`src/rtl/iob_clken_ctrl_pkg.sv`:
```
`default_nettype none
// ============================================================================
//  Module   : iob_clken_ctrl_pkg
//  Purpose  : Shared state encoding and default widths for iob_clken_ctrl.
//  Revision : 1.0 - initial release
// ============================================================================
package iob_clken_ctrl_pkg;

    localparam int C_DIV_W = 16;
    localparam int C_CNT_W = 16;

    localparam logic [0:0] C_ST_IDLE = 1'b0;
    localparam logic [0:0] C_ST_RUN  = 1'b1;

    typedef enum logic [0:0] {
        ST_IDLE = C_ST_IDLE,
        ST_RUN  = C_ST_RUN
    } state_t;

endpackage
`default_nettype wire

```
`src/rtl/iob_clken_ctrl_if.sv`:
```
`default_nettype none
// ============================================================================
//  Module   : iob_clken_ctrl_if
//  Purpose  : Config handshake, run control and tick outputs of iob_clken_ctrl.
//             half_o exists only when IOB_CLKEN_CTRL_HALF_EN is defined.
//  Revision : 1.0 - initial release
// ============================================================================
interface iob_clken_ctrl_if #(
    parameter int DIV_W = 16,
    parameter int CNT_W = 16
);
    logic             cfg_valid_i;
    logic             cfg_ready_o;
    logic [DIV_W-1:0] cfg_div_i;
    logic [CNT_W-1:0] cfg_cnt_i;
    logic             start_i;
    logic             stop_i;
    logic             busy_o;
    logic             tick_o;
    logic [CNT_W-1:0] tick_cnt_o;
    logic             done_o;
`ifdef IOB_CLKEN_CTRL_HALF_EN
    logic             half_o;
`endif

    modport master (
        output cfg_valid_i, cfg_div_i, cfg_cnt_i, start_i, stop_i,
        input  cfg_ready_o, busy_o, tick_o, tick_cnt_o, done_o
`ifdef IOB_CLKEN_CTRL_HALF_EN
        , input half_o
`endif
    );

    modport slave (
        input  cfg_valid_i, cfg_div_i, cfg_cnt_i, start_i, stop_i,
        output cfg_ready_o, busy_o, tick_o, tick_cnt_o, done_o
`ifdef IOB_CLKEN_CTRL_HALF_EN
        , output half_o
`endif
    );

endinterface
`default_nettype wire

```
`src/rtl/iob_clken_prescaler.sv`:
```
`default_nettype none
// ============================================================================
//  Module   : iob_clken_prescaler
//  Purpose  : Divisor counter that wraps on compare-to-div and decodes the tick
//             (and, with IOB_CLKEN_CTRL_HALF_EN, the mid-period half strobe).
//  Revision : 1.0 - initial release
// ============================================================================
module iob_clken_prescaler #(
    parameter int DIV_W = 16
) (
    input  wire logic             clk,
    input  wire logic             rst,
    input  wire logic             i_clr,
    input  wire logic             i_en,
    input  wire logic [DIV_W-1:0] i_div,
`ifdef IOB_CLKEN_CTRL_HALF_EN
    output logic                  o_half,
`endif
    output logic                  o_tick
);

    logic [DIV_W-1:0] r_count;
    logic             w_hit;

    assign w_hit = (r_count == i_div);

    always_ff @(posedge clk) begin
        if (rst || i_clr) begin
            r_count <= '0;
        end else if (i_en) begin
            r_count <= w_hit ? '0 : r_count + DIV_W'(1);
        end
    end

    // Decodes qualify on enable so both strobes stay low outside RUN.
    assign o_tick = i_en && w_hit;
`ifdef IOB_CLKEN_CTRL_HALF_EN
    assign o_half = i_en && (r_count == (i_div >> 1));
`endif

endmodule
`default_nettype wire

```
`src/rtl/iob_clken_ctrl.sv`:
```
`default_nettype none
// ============================================================================
//  Module   : iob_clken_ctrl
//  Purpose  : Programmable clock-enable controller: periodic one-cycle ticks,
//             optional burst length, done pulse. Option: IOB_CLKEN_CTRL_HALF_EN.
//  Revision : 1.0 - initial release
// ============================================================================
module iob_clken_ctrl
    import iob_clken_ctrl_pkg::*;
#(
    parameter int DIV_W = C_DIV_W,
    parameter int CNT_W = C_CNT_W
) (
    input  wire logic        clk_i,
    input  wire logic        rst_i,
    iob_clken_ctrl_if.slave  bus
);

    state_t           r_state;
    logic [DIV_W-1:0] r_div;
    logic [CNT_W-1:0] r_cnt;
    logic [CNT_W-1:0] r_tick_cnt;
    logic             r_done;

    logic             w_run;
    logic             w_start;
    logic             w_tick;
    logic             w_last;
    logic [CNT_W-1:0] w_tick_cnt_nxt;

    assign w_run          = (r_state == ST_RUN);
    assign w_start        = !w_run && bus.start_i;
    assign w_tick_cnt_nxt = r_tick_cnt + CNT_W'(1);
    // Final tick of a finite burst; completion takes priority over stop.
    assign w_last         = (r_cnt != '0) && w_tick && (w_tick_cnt_nxt == r_cnt);

    iob_clken_prescaler #(
        .DIV_W (DIV_W)
    ) u_prescaler (
        .clk    (clk_i),
        .rst    (rst_i),
        .i_clr  (w_start),
        .i_en   (w_run),
        .i_div  (r_div),
`ifdef IOB_CLKEN_CTRL_HALF_EN
        .o_half (bus.half_o),
`endif
        .o_tick (w_tick)
    );

    always_ff @(posedge clk_i) begin
        if (rst_i) begin
            r_state    <= ST_IDLE;
            r_div      <= '0;
            r_cnt      <= '0;
            r_tick_cnt <= '0;
            r_done     <= 1'b0;
        end else begin
            r_done <= 1'b0;
            case (r_state)
                ST_IDLE: begin
                    if (bus.cfg_valid_i) begin
                        r_div <= bus.cfg_div_i;
                        r_cnt <= bus.cfg_cnt_i;
                    end
                    if (bus.start_i) begin
                        r_state    <= ST_RUN;
                        r_tick_cnt <= '0;
                    end
                end
                ST_RUN: begin
                    if (w_tick) begin
                        r_tick_cnt <= w_tick_cnt_nxt;
                    end
                    if (w_last) begin
                        r_state <= ST_IDLE;
                        r_done  <= 1'b1;
                    end else if (bus.stop_i) begin
                        r_state <= ST_IDLE;
                    end
                end
                default: r_state <= ST_IDLE;
            endcase
        end
    end

    assign bus.cfg_ready_o = !w_run;
    assign bus.busy_o      = w_run;
    assign bus.tick_o      = w_tick;
    assign bus.tick_cnt_o  = r_tick_cnt;
    assign bus.done_o      = r_done;

endmodule
`default_nettype wire

```
`src/flat_wrapper.sv`:
```
// flat-port wrapper written by rule: the top's interface ports become plain ports
module iob_clken_ctrl_flat import iob_clken_ctrl_pkg::*;
#(
    parameter int DIV_W = C_DIV_W,
    parameter int CNT_W = C_CNT_W
)
  (clk_i, rst_i, bus_cfg_valid_i, bus_cfg_div_i, bus_cfg_cnt_i, bus_start_i, bus_stop_i, bus_cfg_ready_o, bus_busy_o, bus_tick_o, bus_tick_cnt_o, bus_done_o);
  iob_clken_ctrl_if #(.DIV_W(DIV_W), .CNT_W(CNT_W)) bus_i ();
  input  wire logic clk_i;
  input  wire logic rst_i;
  input wire logic [$bits(bus_i.cfg_valid_i)-1:0] bus_cfg_valid_i;
  input wire logic [$bits(bus_i.cfg_div_i)-1:0] bus_cfg_div_i;
  input wire logic [$bits(bus_i.cfg_cnt_i)-1:0] bus_cfg_cnt_i;
  input wire logic [$bits(bus_i.start_i)-1:0] bus_start_i;
  input wire logic [$bits(bus_i.stop_i)-1:0] bus_stop_i;
  output wire logic [$bits(bus_i.cfg_ready_o)-1:0] bus_cfg_ready_o;
  output wire logic [$bits(bus_i.busy_o)-1:0] bus_busy_o;
  output wire logic [$bits(bus_i.tick_o)-1:0] bus_tick_o;
  output wire logic [$bits(bus_i.tick_cnt_o)-1:0] bus_tick_cnt_o;
  output wire logic [$bits(bus_i.done_o)-1:0] bus_done_o;
  assign bus_i.cfg_valid_i = bus_cfg_valid_i;
  assign bus_i.cfg_div_i = bus_cfg_div_i;
  assign bus_i.cfg_cnt_i = bus_cfg_cnt_i;
  assign bus_i.start_i = bus_start_i;
  assign bus_i.stop_i = bus_stop_i;
  assign bus_cfg_ready_o = bus_i.cfg_ready_o;
  assign bus_busy_o = bus_i.busy_o;
  assign bus_tick_o = bus_i.tick_o;
  assign bus_tick_cnt_o = bus_i.tick_cnt_o;
  assign bus_done_o = bus_i.done_o;
  iob_clken_ctrl #(.DIV_W(DIV_W), .CNT_W(CNT_W)) u_core (.clk_i(clk_i), .rst_i(rst_i), .bus(bus_i));
endmodule
```
`config.mk`:
```
export PLATFORM = asap7
export DESIGN_NAME = iob_clken_ctrl_flat
export DESIGN_NICKNAME = d
export VERILOG_FILES = /design/src/rtl/iob_clken_ctrl_pkg.sv /design/src/rtl/iob_clken_ctrl_if.sv /design/src/rtl/iob_clken_prescaler.sv /design/src/rtl/iob_clken_ctrl.sv /design/src/flat_wrapper.sv
export SDC_FILE = /design/constraint.sdc
export NUM_CORES = 1
export LEC_CHECK = 0
export BUFFER_PORTS_ARGS = -buffer_cell BUFx2_ASAP7_75t_R
export CORE_UTILIZATION = 58
export CORNER = TC
export CTS_CLUSTER_DIAMETER = 25
export CTS_CLUSTER_SIZE = 14
export DETAILED_ROUTE_END_ITERATION = 7
export PLACE_DENSITY = 0.82
export SETUP_SLACK_MARGIN = 2.0
export SLEW_MARGIN = 20
export SYNTH_ARGS = -nofsm -noshare
export SYNTH_HDL_FRONTEND = slang
export SYNTH_SLANG_ARGS = --single-unit
```
`constraint.sdc`:
```
# times in ps, capacitances in fF
create_clock -name clk_i -period 450 [get_ports clk_i]
set_input_delay 45 -clock clk_i [delete_from_list [all_inputs] [get_ports clk_i]]
set_output_delay 45 -clock clk_i [all_outputs]
set_load 1 [all_outputs]
```
==> metrics.csv, run 1 <==
stage,metric,value,unit
run_status,status,completed,
clocking,cts_resized,0,
cells_and_area,diodes,0,
worst_setup_path,setup.worst_path.start_class,flop,
synth,synth_top_area_share,36.10,%
synth,ys_ff_latch,66,
timing,fin_crit,427.0,ps
global_route,grt_usage,9.605,%
power,p_leak,51.49,nW
power,p_int,0.2780,mW
timing,fin_setup_tns,0,ps
cells_and_area,nets,492,
timing,layout_setup_ws,23.00,ps
timing,fin_crit_sh,94.89,%
synth,yosys.area.top_type,DFFHQNx1,
power,powerDensity,6250,nW/um^2
global_route,grt_pass1_vias,3595,
global_route,use_m3,18.37,%
global_route,grt_most_used_layer,M2,
synth,syn_area,53.32,sq um
synth,seq_area_frac_synth,36.10,%
placed_design,dp_hpwl,788.2,um
global_route,grt.overflow.total,0,
timing,clock_skew,6.186,ps
route,drt-vias-per-instance,7.455,
synth,syn_inst,406,
cells_and_area,area_growth,12.09,%
worst_setup_path,cp.required,405,ps
clocking,cts_tree,built,
floorplanning,die_h,11.59,um
floorplanning,start_util,59.03,%
worst_setup_path,crit_type,reg2out,
synth,yosysWarnings,1,
global_route,grt_pass1_wl,1.676,mm
placed_design,port_buffers,56,
cells_and_area,num-fill-cells,506,
clocking,cts_sinks,66,
route,post_drt_wl_per_cell,1.977,um
synth,ys_top_cells_by_area,"DFFHQNx1, XNOR2x2, NAND2x1",
worst_setup_path,r2r_setup_slack,80,ps
power,switching_share,25.56,%
clocking,post-cts-setup-buffers,0,
route,vias,3951,
floorplanning,die_w,11.59,um
synth,postSynthAreaPerCell,0.1313,sq um
timing,slew_violations,0,
clocking,clk_path_buf_depth,2,
worst_setup_path,endpoint_kind,output port,
worst_hold_path,min_path_type,in2reg,
clocking,clock_latency,62,ps
flow_run,drv_cap,0,
timing,rsz0062_at_grt,no,
clocking,path_clk_slew,33,ps
power,peakVddDrop,1.998,mV
global_route,grtUsagem4,2.467,%
timing,tightest_slew,130.5,ps
power,clock_power_share,33.3,%
timing,hold_viol_final,0,
clocking,ctsRootBufferMaster,BUFx2,
clocking,cts_hold_buf,0,
floorplanning,core_area,90.32,sq um
placed_design,place_congestion,0.5730,
power,p_comb_share,15.7,%
global_route,gr-usage-m2,23.15,%
timing,setup_violations,0,
synth,ys_types,31,
timing,relSlewSlack,59.21,%
power,seqPwrFrac,51.1,%
power,p_switching,0.09548,mW
worst_setup_path,arrival,382,ps
floorplanning,core.rowCount,35,
timing,clock.fmax,2342,MHz
clocking,cts_inserted_buffers,9,
route,ant_nets,0,
placed_design,dpl_worst_slack,84.16,ps
route,wirelength,1.048,mm
route,drcViolationCount,0,
floorplanning,die-area,134.3,sq um
cells_and_area,drive_gt1_share,38.48,%
synth,synth_nets,443,
route,first_pass_iters,4,
floorplanning,boundaryPins,57,
worst_setup_path,cp_max_fo,11,
clocking,cts.htree.levels,3,
global_route,grt_max_degree,51,
route,first_iter_violations,145,
-- logic make-up (layout without fill, tap and decap cells) --
kind of cell / after synthesis / after routing / share of synthesized area, %
XOR/XNOR: 42 / 42 / 12.66
buffers and inverters: 58 / 112 / 6.317
AO/OA/AOI/OAI: 79 / 79 / 17.01
flip-flops: 66 / 66 / 36.10
AND/OR/NAND/NOR: 161 / 161 / 27.92
-- layout by cell type, fill, tap and decap left out, drive strengths merged, types with 9 or more instances in the layout --
cell / Yosys / layout
OR4: 11 / 11
INV: 36 / 36
BUF: 22 / 76
XNOR2: 34 / 34
OR2: 9 / 9
OA211: 35 / 35
AND3: 24 / 24
OR3: 26 / 26
AOI21: 11 / 11
NAND2: 52 / 52
DFFHQN: 66 / 66
AO21: 13 / 13
AND4: 12 / 12
-- power by group through the flow --
stage                     sequential [mW]  clock [mW]  combinational (mW)
final                               0.191       0.124              0.0586
after global routing                0.191       0.130              0.0611
after CTS                           0.191       0.125              0.0583
after detailed placement            0.198           0              0.0580
after global placement              0.198           0              0.0576
after floorplan                     0.195           0              0.0503
-- synth_stat cells (all sizes together) --
cell type  number
AND2            7
OA222           1
AO221           1
INV            36
XOR2            8
AND4           12
AO222           1
OR4            11
AO22            1
NAND3           2
NOR2            7
AOI211          2
OR2             9
OA211          35
BUF            22
AND5            6
XNOR2          34
AO32            3
AOI21          11
NAND2          52
AOI22           2
AND3           24
OAI21           2
DFFHQN         66
AO21           13
OA21            7
OR3            26
OR5             5
-- critical path, stage by stage (launching register included) --
cell      delay [ps]
DFFHQNx1          75
INVx1             33
OA222x2           40
AND4x1            44
NAND2x1           38
INVx1             55
BUFx2             34
-- final timing paths --
path / startpoint / endpoint / cells past startpoint
worst max-delay path: u_core.u_prescaler.r_count[4]$_SDFFE_PP0P_ / bus_tick_o / 6
worst min-delay path: bus_stop_i / u_core.bus.busy_o$_SDFF_PP0_ / 3
worst max register to register: u_core.bus.tick_cnt_o[3]$_SDFFE_PP0P_ / u_core.bus.done_o$_SDFF_PP0_ / 6
worst min register to register: u_core.u_prescaler.r_count[11]$_SDFFE_PP0P_ / u_core.u_prescaler.r_count[11]$_SDFFE_PP0P_ / 2
-- sequential cells by signal (all words and copies together) (netlist names) --
signal                      count
u_core.r_cnt                   16
u_core.bus.done_o               1
u_core.r_div                   16
u_core.u_prescaler.r_count     16
u_core.bus.busy_o               1
u_core.bus.tick_cnt_o          16
-- per-layer routing --
layer	part of all wire, %	up-vias	wire (um)
M1	-	1523	-
M2	41	2082	430
M3	46	300	483
M4	9.4	44	99
M5	3.3	2	35
M6	0	0	0
M7	0	-	0
-- through the flow --
| step | instance area [sq um] | total power, mW | cells | utilization, % | hold WS, ps |
|---|---|---|---|---|---|
| after floorplan | 53.32 | 0.2456 | 406 | - | 61.78 |
| after global placement | 58.06 | 0.2557 | 514 | 64.28 | 70.87 |
| after detailed placement | 58.06 | 0.2562 | 514 | 64.28 | 72.07 |
| after CTS | 59.76 | 0.3743 | 530 | 66.17 | 4.339 |
| after global routing | 59.76 | 0.3823 | 530 | 66.17 | 1.262 |
| final | 59.76 | 0.3735 | 530 | 66.17 | 6.117 |
-- layout make-up --
type	count	area, sq um	share of cell area [%]
repair buffers	60	4.491	7.514
flip-flops and latches	66	19.25	32.20
inverters	36	1.575	2.635
clock buffers	16	1.706	2.854
well taps	70	2.041	3.415
multi-input cells	282	30.71	51.38
(Power assumes the default switching activity.)
==> run 2: changes to the inputs <==
--- a/config.mk
+++ b/config.mk
@@ -8,6 +8,7 @@
 export BUFFER_PORTS_ARGS = -buffer_cell BUFx2_ASAP7_75t_R
 export CORE_UTILIZATION = 58
 export CORNER = TC
+export CTS_BUF_LIST = BUFx4_ASAP7_75t_R BUFx8_ASAP7_75t_R BUFx16f_ASAP7_75t_R
 export CTS_CLUSTER_DIAMETER = 25
 export CTS_CLUSTER_SIZE = 14
 export DETAILED_ROUTE_END_ITERATION = 7
==> metrics.csv, run 2 (same netlist as run 1, synthesis figures left out) <==
stage,metric,value,unit,change
route,drcViolationCount,0,,unchanged
cells_and_area,final_cells,530,,unchanged
clocking,ctsRootBufferMaster,BUFx4,,was BUFx2
timing,relSlewSlack,59.38,%,was 59.21%
clocking,clock_latency,61,ps,was 62 ps
cells_and_area,mostFrequentLayoutCells,"DFFHQNx1, BUFx2, NAND2x1",,"was BUFx2, DFFHQNx1, NAND2x1"
route,drt-vias-per-instance,7.417,,was 7.455
power,p_leak,51.80,nW,was 51.49 nW
route,post_drt_wl_per_cell,1.975,um,was 1.977 um
global_route,grt_usage,9.668,%,was 9.605%
cells_and_area,drive_gt1_share,38.48,%,unchanged
global_route,grt_max_degree,51,,unchanged
worst_setup_path,crit_type,reg2out,,unchanged
floorplanning,die-area,134.3,sq um,unchanged
worst_setup_path,crit_chain,INVx1 > OA222x2 > AND4x1 > NAND2x1 > INVx1 > BUFx2,,unchanged
cells_and_area,fin_area,59.94,sq um,was 59.76 sq um
worst_setup_path,arrival,380,ps,was 382 ps
power,p_switching,0.09502,mW,was 0.09548 mW
timing,clock.fmax,2354,MHz,was 2342 MHz
timing,fin_crit_sh,94.40,%,was 94.89%
floorplanning,core_area,90.32,sq um,unchanged
route,first_iter_violations,151,,was 145
worst_setup_path,crit_cells,6,,unchanged
power,peakVddDrop,1.905,mV,was 1.998 mV
cells_and_area,seqCellArea,19.25,sq um,unchanged
timing,fin_crit,424.8,ps,was 427.0 ps
route,ant_nets,0,,unchanged
placed_design,port_buffers,56,,unchanged
floorplanning,boundaryPins,57,,unchanged
global_route,grt_pass1_wl,1.683,mm,was 1.676 mm
timing,slew_violations,0,,unchanged
cells_and_area,multi_input_area,30.71,sq um,unchanged
floorplanning,start_util,59.03,%,unchanged
cells_and_area,layout_commonest_cell,DFFHQNx1,,was BUFx2
placed_design,dp_hpwl,788.2,um,unchanged
clocking,cts_inserted_buffers,9,,unchanged
clocking,cts_hold_buf,0,,unchanged
route,wirelength,1.047,mm,was 1.048 mm
worst_setup_path,cp.required,405,ps,about the same
power,powerDensity,6409,nW/um^2,was 6250 nW/um^2
worst_setup_path,reg2regPathDepth,6,,unchanged
placed_design,place_congestion,0.5730,,unchanged
worst_setup_path,slowest_delay,72,ps,was 75 ps
cells_and_area,diodes,0,,unchanged
worst_setup_path,cp_max_fo,11,,unchanged
run_status,status,completed,,unchanged
worst_setup_path,path_buf_inv,3,,unchanged
power,clock_power_share,35.0,%,was 33.3%
floorplanning,core.rowCount,35,,unchanged
cells_and_area,area_growth,12.41,%,was 12.09%
worst_setup_path,endpoint_kind,output port,,unchanged
power,switching_share,24.74,%,was 25.56%
floorplanning,die_w,11.59,um,unchanged
global_route,grt_pass1_vias,3591,,was 3595
timing,tightest_slew,130.0,ps,was 130.5 ps
clocking,post-cts-setup-buffers,0,,unchanged
flow_run,drv_cap,0,,unchanged
placed_design,dp.cells,514,,unchanged
worst_setup_path,cp_top_family,buffers and inverters,,unchanged
clocking,cts.htree.levels,3,,unchanged
timing,holdWs,10.70,ps,was 6.117 ps
timing,fin_setup_tns,0,ps,unchanged
worst_setup_path,cpMostUsedCell,INVx1,,unchanged
timing,setup_violations,0,,unchanged
clocking,cts_sinks,66,,unchanged
placed_design,dpl_cell_area,58.06,sq um,unchanged
power,p_int,0.2891,mW,was 0.2780 mW
route,first_pass_iters,4,,unchanged
clocking,cts_tree,built,,unchanged
cells_and_area,nets,492,,unchanged
cells_and_area,num-fill-cells,501,,was 506
worst_setup_path,setup.worst_path.start_class,flop,,unchanged
worst_setup_path,cp_slowest_cell,DFFHQNx1,,unchanged
worst_hold_path,min_path_cells,3,,unchanged
clocking,path_clk_slew,22,ps,was 33 ps
cells_and_area,finish.utilization,66.36,%,was 66.17%
timing,rsz0062_at_grt,no,,unchanged
timing,clock_skew,4.168,ps,was 6.186 ps
power,seqPwrFrac,49.8,%,was 51.1%
worst_hold_path,min_path_type,in2reg,,unchanged
global_route,grt.overflow.total,0,,unchanged
floorplanning,die_h,11.59,um,unchanged
timing,hold_viol_final,0,,unchanged
clocking,clk_path_buf_depth,2,,unchanged
clocking,cts_resized,0,,unchanged
power,p_comb_share,15.3,%,was 15.7%
route,vias,3931,,was 3951
==> run 2: changes by cell type in the layout (fill, tap and decap cells not counted) <==
cell     before  now
BUFx10        1    0
BUFx16f       0    1
BUFx2        69   56
BUFx24        1    0
BUFx4         0   13
BUFx4f        1    0
BUFx8         0    1
INVx2         0    1
==> run 2: area by class of cell <==
type	count	area share, %
clock inverter	1	0.09730
tap	70	3.405
multi-input combinational	282	51.23
clock buffer	15	3.041
inverter	36	2.627
sequential	66	32.11
timing repair buffer	60	7.492
==> run 2: tightest hold or removal path, delay by kind of cell <==
kind / cells / cell delay (ps)
AOI/OAI and AO/OA: 2 / 28
buffers and inverters: 1 / 13
==> run 2: worst paths after layout <==
kind                                                                  start                                          end  slack, ps
worst max-delay path             u_core.u_prescaler.r_count[4]$_SDFFE_PP0P_                                   bus_tick_o         25
worst min-delay path                                             bus_stop_i                 u_core.bus.busy_o$_SDFF_PP0_         11
worst max register to register        u_core.bus.tick_cnt_o[3]$_SDFFE_PP0P_                 u_core.bus.done_o$_SDFF_PP0_         83
worst min register to register  u_core.u_prescaler.r_count[11]$_SDFFE_PP0P_  u_core.u_prescaler.r_count[11]$_SDFFE_PP0P_         72
==> run 2: layer usage <==
metal | global-route usage (%) | wire length (um) | part of all wire, % | vias to the layer above
M5 | 3.264 | 37 | 3.5 | 4
M4 | 2.646 | 111 | 11 | 46
M6 | 0 | 2 | 0.19 | 0
M3 | 18.28 | 481 | 46 | 293
M7 | 0 | 0 | 0 | -
M2 | 23.23 | 413 | 39 | 2065
M1 | - | - | - | 1523
==> run 2: power groups by stage <==
stage | logic [mW] | clock network (mW) | registers (mW)
after global routing | 0.0610 | 0.141 | 0.192
final | 0.0586 | 0.134 | 0.191
after detailed placement | 0.0580 | 0 | 0.198
after global placement | 0.0576 | 0 | 0.198
after CTS | 0.0583 | 0.136 | 0.191
after floorplan | 0.0503 | 0 | 0.195
==> run 2: per-stage QoR <==
stage                     worst slack (ps)  power [mW]
final                                25.19      0.3842
after global routing                 9.739      0.3938
after CTS                            26.15      0.3853
after detailed placement             84.16      0.2562
after global placement               88.64      0.2557
after floorplan                      80.50      0.2456
